[src/rtl/cmp_arb_pkg.sv]
// Shared types and constants for the cmp_arb shared-comparator arbiter.
package cmp_arb_pkg;

  typedef enum logic [1:0] {
    IDLE = 2'd0,
    CMP  = 2'd1,
    RESP = 2'd2
  } state_e;

  localparam int unsigned N_REQ_DEFAULT = 4;
  localparam int unsigned PTR_W         = $clog2(N_REQ_DEFAULT);

  // Pointer/index width for a given requester count (never below one bit).
  function automatic int unsigned ptr_w(input int unsigned n);
    return (n < 2) ? 1 : $clog2(n);
  endfunction

endpackage

[src/rtl/cmp8.sv]
// 8-bit unsigned magnitude comparator.
module cmp8 (
  input  logic [7:0] a,
  input  logic [7:0] b,
  output logic       gt,
  output logic       lt,
  output logic       eq
);

  assign gt = (a > b);
  assign lt = (a < b);
  assign eq = (a == b);

endmodule

[src/rtl/rr_arb.sv]
// Combinational round-robin select: first set request at or after ptr.
module rr_arb #(
  parameter int unsigned N_REQ = 4,
  parameter int unsigned IdxW  = 2
) (
  input  logic [N_REQ-1:0] req,
  input  logic [IdxW-1:0]  ptr,
  output logic [N_REQ-1:0] grant_oh,
  output logic [IdxW-1:0]  grant_idx
);

  logic            found;
  logic [IdxW-1:0] idx;

  always_comb begin
    grant_oh  = '0;
    grant_idx = '0;
    found     = 1'b0;
    idx       = '0;
    // N_REQ is a power of two, so the index add wraps on its own.
    for (int unsigned i = 0; i < N_REQ; i++) begin
      idx = ptr + IdxW'(i);
      if (!found && req[idx]) begin
        found         = 1'b1;
        grant_idx     = idx;
        grant_oh[idx] = 1'b1;
      end
    end
  end

endmodule

[src/rtl/cmp_arb.sv]
// N_REQ requesters share one unsigned comparator through a round-robin arbiter.
module cmp_arb
  import cmp_arb_pkg::*;
#(
  parameter int unsigned N_REQ = 4,
  parameter int unsigned W     = 8
) (
  input  logic                        clk,
  input  logic                        rst_n,
  input  logic [N_REQ-1:0]            req_valid,
  input  logic [N_REQ*W-1:0]          req_a,
  input  logic [N_REQ*W-1:0]          req_b,
  output logic [N_REQ-1:0]            req_ready,
  output logic                        rsp_valid,
  input  logic                        rsp_ready,
  output logic [ptr_w(N_REQ)-1:0]     rsp_id,
  output logic                        rsp_gt,
  output logic                        rsp_lt,
  output logic                        rsp_eq,
  output logic                        busy
);

  localparam int unsigned IdxW = ptr_w(N_REQ);

  state_e          state_q, state_d;
  logic [IdxW-1:0] ptr_q, ptr_d;
  logic [IdxW-1:0] rsp_id_q, rsp_id_d;
  logic [W-1:0]    op_a_q, op_a_d;
  logic [W-1:0]    op_b_q, op_b_d;
  logic            gt_q, gt_d, lt_q, lt_d, eq_q, eq_d;
  logic            rsp_valid_q, rsp_valid_d;
  logic            busy_q, busy_d;

  logic [N_REQ-1:0] grant_oh;
  logic [IdxW-1:0]  grant_idx;
  logic             cmp_gt, cmp_lt, cmp_eq;

  rr_arb #(
    .N_REQ (N_REQ),
    .IdxW  (IdxW)
  ) u_rr_arb (
    .req       (req_valid),
    .ptr       (ptr_q),
    .grant_oh  (grant_oh),
    .grant_idx (grant_idx)
  );

  if (W == 8) begin : g_cmp8
    cmp8 u_cmp8 (
      .a  (op_a_q),
      .b  (op_b_q),
      .gt (cmp_gt),
      .lt (cmp_lt),
      .eq (cmp_eq)
    );
  end else begin : g_cmp_inline
    assign cmp_gt = (op_a_q > op_b_q);
    assign cmp_lt = (op_a_q < op_b_q);
    assign cmp_eq = (op_a_q == op_b_q);
  end

  always_comb begin
    state_d     = state_q;
    ptr_d       = ptr_q;
    rsp_id_d    = rsp_id_q;
    op_a_d      = op_a_q;
    op_b_d      = op_b_q;
    gt_d        = gt_q;
    lt_d        = lt_q;
    eq_d        = eq_q;
    rsp_valid_d = rsp_valid_q;
    busy_d      = busy_q;
    unique case (state_q)
      IDLE: begin
        if (|req_valid) begin
          op_a_d   = req_a[grant_idx*W +: W];
          op_b_d   = req_b[grant_idx*W +: W];
          rsp_id_d = grant_idx;
          ptr_d    = grant_idx + IdxW'(1);
          state_d  = CMP;
          busy_d   = 1'b1;
        end
      end
      CMP: begin
        gt_d        = cmp_gt;
        lt_d        = cmp_lt;
        eq_d        = cmp_eq;
        rsp_valid_d = 1'b1;
        state_d     = RESP;
      end
      RESP: begin
        if (rsp_ready) begin
          rsp_valid_d = 1'b0;
          busy_d      = 1'b0;
          state_d     = IDLE;
        end
      end
      default: begin
        rsp_valid_d = 1'b0;
        busy_d      = 1'b0;
        state_d     = IDLE;
      end
    endcase
  end

  always_ff @(posedge clk or negedge rst_n) begin
    if (!rst_n) begin
      state_q     <= IDLE;
      ptr_q       <= '0;
      rsp_id_q    <= '0;
      op_a_q      <= '0;
      op_b_q      <= '0;
      gt_q        <= 1'b0;
      lt_q        <= 1'b0;
      eq_q        <= 1'b0;
      rsp_valid_q <= 1'b0;
      busy_q      <= 1'b0;
    end else begin
      state_q     <= state_d;
      ptr_q       <= ptr_d;
      rsp_id_q    <= rsp_id_d;
      op_a_q      <= op_a_d;
      op_b_q      <= op_b_d;
      gt_q        <= gt_d;
      lt_q        <= lt_d;
      eq_q        <= eq_d;
      rsp_valid_q <= rsp_valid_d;
      busy_q      <= busy_d;
    end
  end

  // The accept pulse is same-cycle by nature; rst_n gating keeps it low in reset.
  assign req_ready = (rst_n && state_q == IDLE) ? grant_oh : '0;
  assign rsp_valid = rsp_valid_q;
  assign rsp_id    = rsp_id_q;
  assign rsp_gt    = gt_q;
  assign rsp_lt    = lt_q;
  assign rsp_eq    = eq_q;
  assign busy      = busy_q;

endmodule

[config.mk]
export PLATFORM = asap7
export DESIGN_NAME = cmp_arb
export DESIGN_NICKNAME = d
export VERILOG_FILES = /design/src/rtl/cmp_arb_pkg.sv /design/src/rtl/cmp8.sv /design/src/rtl/rr_arb.sv /design/src/rtl/cmp_arb.sv
export SDC_FILE = /design/constraint.sdc
export NUM_CORES = 1
export LEC_CHECK = 0
export ABC_AREA = 1
export CORE_MARGIN = 3
export CORE_UTILIZATION = 55
export CORNER = BC
export CTS_CLUSTER_SIZE = 8
export DETAILED_ROUTE_END_ITERATION = 8
export DONT_BUFFER_PORTS = 1
export PLACE_DENSITY = 0.76
export SLEW_MARGIN = 25
export SYNTH_ARGS = -nofsm -noshare
export SYNTH_HDL_FRONTEND = slang
export SYNTH_HIERARCHICAL = 1
export SYNTH_MINIMUM_KEEP_SIZE = 0
export SYNTH_SLANG_ARGS = --single-unit
[constraint.sdc]
# times in ps, capacitances in fF
create_clock -name clk -period 300 [get_ports clk]
set_clock_uncertainty 15 [all_clocks]
set_input_delay 0 -clock clk [delete_from_list [all_inputs] [get_ports clk]]
set_output_delay 0 -clock clk [all_outputs]
set_load 2 [all_outputs]
* After elaboration in Yosys (flattened, before gate mapping) *
Cells that the tools add are included.

operators by class
  add/subtract/negate cells = 4
  multipliers = 0
  div/mod/pow operators = 0
  order comparisons = 10
  eq/ne operators = 5
  shifts and indexed selects = 2
  multiplexer cells = 35
  bitwise logic cells = 5
  reduce and logical (&&, ||, !) cells = 17

operators by type and width
  operator                                                                             count
  32-bit by 6-bit variable part select with 8-bit output                               2
  4-bit 2-to-1 mux                                                                     5
  1-bit 2-to-1 mux                                                                     13
  2-bit by 3-bit < comparator with 1-bit output, second input constant                 4
  2-bit 2-to-1 mux                                                                     6
  4-bit OR                                                                             3
  1-bit binary-select mux with 2-bit select                                            4
  1-bit demux with 2-bit select                                                        4
  8-bit equality test                                                                  1
  2-bit by 1-bit greater-or-equal comparator with 1-bit output, second input constant  4
  8-bit greater-than comparator                                                        1
  1-bit logical AND                                                                    8
  8-bit < comparator                                                                   1
  1-bit one-hot mux with 3 select lines                                                2
  2-bit one-hot mux with 3 select lines                                                1
  2-bit AND reduction                                                                  3
  2-bit by 1-bit adder with 2-bit output, second input constant                        2
  2-bit adder, second input constant                                                   2
  2-bit inequality test, second input constant                                         2
  4-bit OR reduction                                                                   1
  1-bit logical NOT                                                                    3
  3-bit AND reduction                                                                  1
  2-bit by 1-bit equality test with 1-bit output, second input constant                1
  2-bit equality test, second input constant                                           1
  other kinds (2)                                                                      3

storage, ports and cells
  register bits = 27
  bits in latches = 0
  bits in writable memories = 0
  ROM bits = 0
  input port bits = 71
  output and inout bits = 11
  memories = 0

* Logic depth before layout (Yosys ltp) *
Gate-level depths: netlist (run 1).

  depth after elaboration = 13
  depth in mapped cells = 17
  gate-level depth less buffers = 14

* Cells and area by module *
The synthesis (run 1) kept the hierarchy.

modules (own cells, without submodules)
  module   times used  cells an instance  area each (µm²)
  cmp_arb  1           247                30.953
  rr_arb   1           67                 7.727
  cmp8     1           49                 5.074

* Worst setup path after synthesis (run 1) *
Ideal clock, no wire load.

  kind = register to register
  from = register ptr_q[0]
  to = register op_b_q[3]
  setup time = 15.1 ps
  arrival = 283.7 ps
  slack = -13.8 ps
  stages on the path, launching flop included = 17
  cells stage by stage = DFFASRHQNx1 -> INVx1 -> BUFx12f -> XOR2x1 -> OAI21x1 -> NAND2x2 -> NOR2x2 -> NAND2x2 -> OR2x2 -> NAND2x2 -> BUFx2 -> INVx2 -> BUFx3 -> NAND2x1 -> AOI21x1 -> OAI21x1 -> NAND2x1

on the way
  word-level cells in the longest chain between the ends = 13
  elaborated cells on any way between the ends = 25

RTL lines
  item                                                                             line            source
  from (decl)                                                                      cmp_arb.sv:26   logic [IdxW-1:0] ptr_q, ptr_d;
  from (signal assigned)                                                           cmp_arb.sv:120  ptr_q <= ptr_d;
  branches (longest 11 deep; another with 2-bit by 1-bit adder with 2-bit output)  n/a
  2-bit 2-to-1 mux (*)                                                             rr_arb.sv:23    if (!found && req[idx]) begin
  net grant_idx[1]                                                                 cmp_arb.sv:35   logic [IdxW-1:0] grant_idx;
  32-bit by 6-bit variable part select with 8-bit output (*)                       cmp_arb.sv:77   op_b_d = req_b[grant_idx*W +: W];
  to (signal assigned)                                                             cmp_arb.sv:123  op_b_q <= op_b_d;
  to (decl)                                                                        cmp_arb.sv:29   logic [W-1:0] op_b_q, op_b_d;

Mark *: on every way through the listed nets, which the timed path passes. The select of a mux whose other input is x is not followed.
A chain may end at the register's enable or synchronous reset.

* Worst setup path in the final report (run 1) *
  from = register ptr_q[0]
  to = register op_b_q[0]

Same word-level chain as after synthesis.

==> results.toml, run 1 <==
[status]
status = "complete, but fails checks"
failed_checks = "hold timing, setup timing"

[global_route]
grt_max_degree = 35
grt_pass1_vias = 3454
grt.m4_usage_pct = 3.79
globalRoute.busiestLayer = "M3"
grt_pass1_wl_mm = 1.81
grt_use_total_pct = 6.29
overflow = 0
grtUsagem2_pct = 10.3
groute.layer.m3.usage_pct = 12.5

[sta]
fmax_mhz = 3170
holdWs_ps = -7.06
period_share_pct = 105
drv_slew = 0
worst_pin_slew_ps = 100
maxSlewHeadroom_pct = 68.6
grt_setup_unrepaired = "true"
finalCriticalPeriod_ps = 316
finalHoldViolCount = 21
fin_ws_ps = -15.5
setup_viol = 17

[cells_and_area]
post-route-util_pct = 85.6
diodes = 0
fin_cells = 691
layout-drive-gt1-share_pct = 48.2
final_area_um2 = 65.5
area_growth_pct = 49.7
finalNetCount = 699

[min_path]
hp-class = "in2async"

[drt]
firstDrtPassIters = 4
drc_errors = 0
viasPerCell = 6.82
drt_iter0_drc = 104
vias = 4711
final_antenna_net_count = 0
wl_per_cell_um = 2.58
routed_wl_mm = 1.78

[setup_path]
max_stage_delay_ps = 60
cp-startpoint = "ptr_q[0]"
crit_chain = "INVx2, XOR2x1, OAI21x1, NAND2x2, NOR2x2, NAND2x2, OR2x2, NAND2x2, INVx4, BUFx12f, NAND2x1, AOI21x1, OAI21x1, NAND2x1"
crit_family = "simple AND/OR/NAND/NOR gates"
path_max_fanout = 8
critical_path_class = "reg2reg"
crit_path_frequent_cell = "NAND2x2"
critical_path.slowest_cell = "DFFASRHQNx1"
worstPathArrival_ps = 329
critPathRequiredTime_ps = 313
reg2reg_from = "ptr_q[0]"
end_kind = "flop"
cp_num_buf_inv = 3
crit_path_start_kind = "flop"

[logic_synthesis]
ys_ff_latch = 27
yosysUniqueCellTypes = 29
synthSimpleGateAreaFrac_pct = 35.9
yosysSeqAreaShare_pct = 23.4
synth_fa_ha_area_share_pct = 0
synth_comb_area_leader = "simple AND/OR/NAND/NOR gates"
avgSynthCellArea_um2 = 0.121
synth_warnings = 34
synth-xor-area-share_pct = 4.60
synth_compound_area_share_pct = 25.4
netlist_area_um2 = 43.8
syn_inst = 363

[floorplan]
ios = 82
die_y_um = 14.9
rows = 32
die-area_um2 = 223
die_w_um = 14.9
core-area_um2 = 76.5
start_util_pct = 57.2

[clock_tree]
root_buffer = "BUFx2"
tritoncts = "done"
htree_levels = 1
clk_path_buf_depth = 2
clk_pin_slew_ps = 39
cts_buffers = 3
cts.sinks = 27
clk_latency_ps = 42

[place]
place.gp.congestion = 0.520
dpl.cell_count = 451
post_dp_cell_area_um2 = 46.5
dp_hpwl_um = 821
io_buffers = 0

[run]
drv_cap = 0
-- layer usage --
layer | share of wire, % | up-vias | routed length [um]
M1 | - | 1631 | -
M2 | 23 | 2398 | 415
M3 | 48 | 566 | 851
M4 | 18 | 116 | 325
M5 | 11 | 0 | 191
M6 | 0 | 0 | 0
M7 | 0 | - | 0
-- cells in the final DEF (no fill, tap or decap), types with 3 or more instances in the layout --
cell type    instances
AND2x2               5
AND3x1               8
AO21x1               4
AOI21x1             44
BUFx2              221
BUFx3               23
BUFx6f               7
DFFASRHQNx1         27
INVx1               40
INVx2                7
NAND2x1             95
NAND2x2             16
NAND3x1             10
NOR2x1              17
NOR2x2               5
OAI21x1             44
TIEHIx1             27
XNOR2x1              3
XOR2x1               3
XOR2x2               4
-- through the flow --
step / setup slack, ps / TNS [ps]
after floorplan: 1.50 / 0
after global placement: 9.70 / 0
after detailed placement: 4.98 / 0
after CTS: 3.97 / 0
after global routing: -18.7 / -220
final: -15.5 / -142
-- worst min-delay path: stages --
cell and delay, ps:
BUFx2 10, BUFx2 11, BUFx2 11, BUFx2 12, BUFx2 38
-- cell families (layout without fill, tap and decap cells) --
logic type	after synthesis	count (layout)
and+or+nand+nor	160	160
AOI/OAI and AO/OA	96	96
buffers and inverters	67	305
DFF	27	27
xor gates and xnor gates	12	12
other	1	27
-- state kept, by name (all words and copies together), names as in the netlist --
register	count
state_q	2
rsp_eq	1
busy	1
op_b_q	8
rsp_gt	1
op_a_q	8
rsp_id	2
rsp_lt	1
rsp_valid	1
ptr_q	2
-- layout make-up --
class,instances,area (um2)
sequential,27,10.2
tap,64,1.87
timing repair buffer,252,20.5
fill,193,11.0
timing repair inverter,1,0.0583
inverter,48,2.26
clock buffer,4,0.292
multi-input combinational,268,29.2
tie,27,1.18
-- timing repair --
| action | in CTS | in global routing |
|---|---|---|
| resized for setup | 1 | 15 |
| pin swaps | 0 | 17 |
| gates cloned | 0 | 5 |
| hold buffers | 101 | 116 |
| setup endpoints to repair | 1 | 17 |
| setup buffers | 0 | 14 |
| hold endpoints to repair | 50 | 16 |
-- cell usage after synthesis (all sizes together) --
cell type / n / area, um2
XNOR2: 5 / 0.846
NOR2: 22 / 2.22
OAI21: 44 / 5.13
OR2: 3 / 0.292
INV: 48 / 2.19
DFFASRHQN: 27 / 10.2
AO21: 5 / 0.452
AND2: 5 / 0.437
TIEHI: 1 / 0.0437
BUF: 19 / 2.46
NAND2: 111 / 10.3
NAND3: 10 / 1.60
AND3: 8 / 0.700
AOI21: 44 / 5.13
AOI22: 2 / 0.292
XOR2: 7 / 1.17
NOR3: 1 / 0.160
OA21: 1 / 0.102
-- path summary, 6_finish.rpt --
check                                 end  slack, ps  depth (start not counted)
worst max-delay path            op_b_q[0]        -16                         14
worst min-delay path            op_a_q[1]         -7                          5
worst max register to register  op_b_q[0]        -16                         14
worst min register to register  rsp_id[0]         24                          1
max in group asynchronous       op_a_q[6]        244                          5
min in group clk                op_a_q[5]         -5                          7
Power of run 1 is not shown: default switching activity piles up to over one toggle a cycle in this logic, so the estimate is an artifact.
==> run 2: changes to the inputs <==
--- a/config.mk
+++ b/config.mk
@@ -7,5 +7,4 @@
 export LEC_CHECK = 0
 export ABC_AREA = 1
-export CORE_MARGIN = 3
 export CORE_UTILIZATION = 55
 export CORNER = BC
==> constraint.sdc (replaced) <==
# times in ps, capacitances in fF
create_clock -name clk -period 300 [get_ports clk]
set_clock_uncertainty 15 [all_clocks]
set_input_delay 30 -clock clk [delete_from_list [all_inputs] [get_ports clk]]
set_output_delay 30 -clock clk [all_outputs]
set_load 2 [all_outputs]
==> results.toml, run 2 (synthesis results as in run 1) <==
[drt]
drc_errors = 0
viasPerCell = 6.38
routed_wl_mm = 1.01
wl_per_cell_um = 1.85
drt_iter0_drc = 48
final_antenna_net_count = 0
m2Wirelength_um = 331
wl_m3_um = 537
wl_m4_um = 87
vias = 3505
firstDrtPassIters = 2

[setup_path]
critical_path_class = "reg2out"
critical_path.slowest_cell = "DFFASRHQNx1"
cp.depth = 8
rrSetupSlack_ps = 0.9
crit_family = "flip-flops"
crit_path_start_kind = "flop"
max_stage_delay_ps = 61
crit_path_frequent_cell = "OAI21x1"
cp_num_buf_inv = 2
path_max_fanout = 7
reg2reg_from = "ptr_q[0]"
critPathRequiredTime_ps = 255
r2r_cells = 15
crit_chain = "INVx3, XOR2x1, OAI21x1, BUFx3, AOI21x1, OAI21x1, NAND3x1, AND3x1"
worstPathArrival_ps = 257
end_kind = "primary output"
r2r_end = "op_b_q[1]"

[global_route]
grt_use_total_pct = 10.1
grt_pass1_wl_mm = 1.59
grt_pass1_vias = 3401
grt_max_degree = 24
overflow = 0

[cells_and_area]
area_growth_pct = 26.1
largestRegisters = "op_a_q x8, op_b_q x8"
layout-drive-gt1-share_pct = 33.4
finalNetCount = 557
final_common_cell = "NAND2x1"
final_cell_mix = "NAND2x1, BUFx2, OAI21x1, AOI21x1, INVx1"
fin_cells = 549
diodes = 0

[sta]
setup_viol = 4
finalHoldViolCount = 0
fmax_mhz = 3310
period_share_pct = 101
finalCriticalPeriod_ps = 302
drv_slew = 0
grt_setup_unrepaired = "true"
fin_ws_ps = -1.74
worst_pin_slew_ps = 94.0
maxSlewHeadroom_pct = 70.6

[min_path]
hold_start = "req_a[28]"
hold_depth = 5
min_to = "op_a_q[4]"
hp-class = "in2reg"

[floorplan]
core-area_um2 = 76.5
die-area_um2 = 119
die_y_um = 10.9
die_w_um = 10.9
rows = 32
ios = 82
start_util_pct = 57.2

[clock_tree]
tritoncts = "done"
cts.sinks = 27
clk_pin_slew_ps = 34
clk_path_buf_depth = 2
clk_latency_ps = 38
htree_levels = 1
cts_buffers = 3
root_buffer = "BUFx2"

[run]
drv_cap = 0

[place]
dpl.cell_count = 455
io_buffers = 0
place.gp.congestion = 0.530
dp_hpwl_um = 661

[status]
status = "complete, but fails checks"
failed_checks = "setup timing"
-- run 2: layer usage --
metal  vias up  track usage (%)  part of all wire (%)
M7           -                0                     0
M4          55             1.57                   8.6
M2        1868             20.9                    33
M1        1347                -                     -
M3         235             21.9                    53
M5           0             4.34                   5.7
M6           0                0                     0
-- run 2: layout make-up --
type / instances / area [um2]
Timing Repair Buffer: 110 / 9.86
Tie cell: 27 / 1.18
Fill cell: 376 / 21.4
Timing Repair inverter: 1 / 0.0729
Tap cell: 64 / 1.87
Inverter: 48 / 2.29
Clock buffer: 4 / 0.292
Multi-Input combinational cell: 268 / 29.4
Sequential cell: 27 / 10.2
-- run 2: worst min-delay path, stage by stage --
cell and delay [ps]:
BUFx2 11, NAND2x1 7, AOI21x1 8, OAI21x1 8
NAND2x1 5
-- run 2: worst max-delay path by stage --
stage	startpoint	to	slack (ps)
finish	ptr_q[0]	req_ready[3]	-2
global route	ptr_q[0]	req_ready[2]	-10
CTS	ptr_q[0]	req_ready[3]	-0.1
detailed placement	ptr_q[0]	op_a_q[2]	3
global placement	ptr_q[0]	op_b_q[1]	6
floorplan	ptr_q[0]	op_b_q[3]	1
-- run 2: repair_timing --
action | 4_1_cts | 5_1_grt
hold endpoints to repair | 47 | 0
resized for setup | 8 | 28
cloned | 1 | 3
hold buffers | 70 | 0
setup buffers | 4 | 13
setup endpoints to repair | 14 | 20
pin swaps | 5 | 17
-- run 2: stage by stage --
stage                     utilization [%]  instance area [um2]  worst slack, ps  TNS (ps)  hold WS (ps)
after floorplan                         -                 45.2             1.50         0         -1.90
after global placement               60.7                 46.5             6.05         0        -0.884
after detailed placement             60.7                 46.5             2.84         0        -0.935
after CTS                            68.5                 52.4           -0.101    -0.101          1.10
after global routing                 72.1                 55.2            -10.3      -109         0.725
final                                72.1                 55.2            -1.74     -5.40          1.17
Power of run 2 is left out for the same reason.
==> run 3: changes to the inputs <==
REMOVE_ABC_BUFFERS = 1   (was not set)
==> results.toml, run 3 (synthesis results as in run 1) <==
[sta]
drv_slew = 0
grt_setup_unrepaired = "true"
setup_viol = 0
finalCriticalPeriod_ps = 299
fmax_mhz = 3350
finalHoldViolCount = 0
maxSlewHeadroom_pct = 76.6
worst_pin_slew_ps = 74.8
period_share_pct = 99.6

[setup_path]
crit_path_start_kind = "flop"
worstPathArrival_ps = 254
path_max_fanout = 6
critical_path_class = "reg2out"
critPathRequiredTime_ps = 255
rrSetupSlack_ps = 6
end_kind = "primary output"

[floorplan]
die_y_um = 10.9
start_util_pct = 57.2
die_w_um = 10.9
rows = 32
die-area_um2 = 119
core-area_um2 = 76.5
ios = 82

[run]
drv_cap = 0

[place]
place.gp.congestion = 0.537
io_buffers = 0
dp_hpwl_um = 638

[cells_and_area]
diodes = 0
final_common_cell = "NAND2x1"
final_cell_mix = "NAND2x1, BUFx2, OAI21x1, AOI21x1, INVx1"
seq_area_um2 = 10.2
post-route-util_pct = 70.9
layout-drive-gt1-share_pct = 33.1
multiInputGateArea_um2 = 29.3
largestRegisters = "op_a_q x8, op_b_q x8"
finalNetCount = 556
fillers = 382
area_growth_pct = 24.0

[drt]
dr.max_layer_used = "M5"
wl_m4_um = 90
drc_errors = 0
wl_per_cell_um = 1.68
firstDrtPassIters = 3
viasPerCell = 6.20
drt_iter0_drc = 48
wl_m3_um = 457
routed_wl_um = 923
m2Wirelength_um = 329
vias = 3399
final_antenna_net_count = 0

[clock_tree]
clk_pin_slew_ps = 34
clk_path_buf_depth = 2
cts.sinks = 27
root_buffer = "BUFx2"
htree_levels = 1
tritoncts = "done"
clk_latency_ps = 38
cts_buffers = 3

[global_route]
grt_pass1_wl_mm = 1.52
grt_max_degree = 27
grt_pass1_vias = 3362
overflow = 0
grt_use_total_pct = 9.51

[status]
status = "completed"

[min_path]
hp-class = "in2reg"
-- run 3: cell count changes in the layout (fill, tap and decap cells not counted), sizes merged --
cell  change
INV       -1
-- run 3: critical path, cell delays in order, from the launching register on --
cell	delay (ps)
DFFASRHQNx1	52
INVx2	12
BUFx6f	17
BUFx6f	15
NOR2x2	9
OAI21x1	17
NAND2x2	12
NOR3x1	17
BUFx3	19
NAND2x1	9
NAND3x1	10
AND3x1	24
-- run 3: worst paths after layout --
| check | startpoint | to | depth (start not counted) |
|---|---|---|---|
| worst max register to register | ptr_q[0] | op_a_q[2] | 16 |
| worst min-delay path | req_b[24] | op_b_q[0] | 5 |
| max in group asynchronous | rst_n | rsp_lt | 4 |
| worst min register to register | rsp_id[1] | rsp_id[1] | 1 |
| worst max-delay path | ptr_q[0] | req_ready[3] | 11 |
| min in group asynchronous | rst_n | op_b_q[4] | 3 |
-- run 3: repair_timing --
item	4_1_cts	5_1_grt
setup buffers	8	6
cloned	1	0
hold buffers	72	7
gates resized for setup	5	16
endpoints found under the hold margin	47	6
endpoints found under the setup margin	17	21
pin swaps	8	8
-- run 3: metal layers --
layer,GRT usage (%),vias up
M1,-,1343
M2,21.4,1793
M3,19.2,216
M4,2.51,47
M5,3.16,0
M6,0,0
M7,0,-
-- run 3: per-stage QoR --
| step | setup TNS, ps | instances | hold slack (ps) | cell area, um2 | worst slack (ps) |
|---|---|---|---|---|---|
| final | 0 | 548 | 0.424 | 54.3 | 1.07 |
| after detailed placement | -0.430 | 451 | -1.04 | 46.1 | -0.430 |
| after global routing | -19.9 | 548 | 0.0638 | 54.3 | -8.36 |
| after global placement | 0 | 451 | -1.10 | 46.1 | 5.18 |
| after CTS | 0 | 535 | 0.306 | 52.5 | 0.268 |
| after floorplan | -2421 | 370 | -1.90 | 42.4 | -136 |
-- run 3: cell type report --
type                            count  share of cell area, %
Clock buffer                        4                  0.537
Tap cell                           64                   3.44
Inverter                           48                   4.11
Tie cell                           27                   2.18
Timing Repair Buffer              110                   16.9
Sequential cell                    27                   18.9
Multi-Input combinational cell    268                   54.0
Power of run 3 is left out for the same reason.
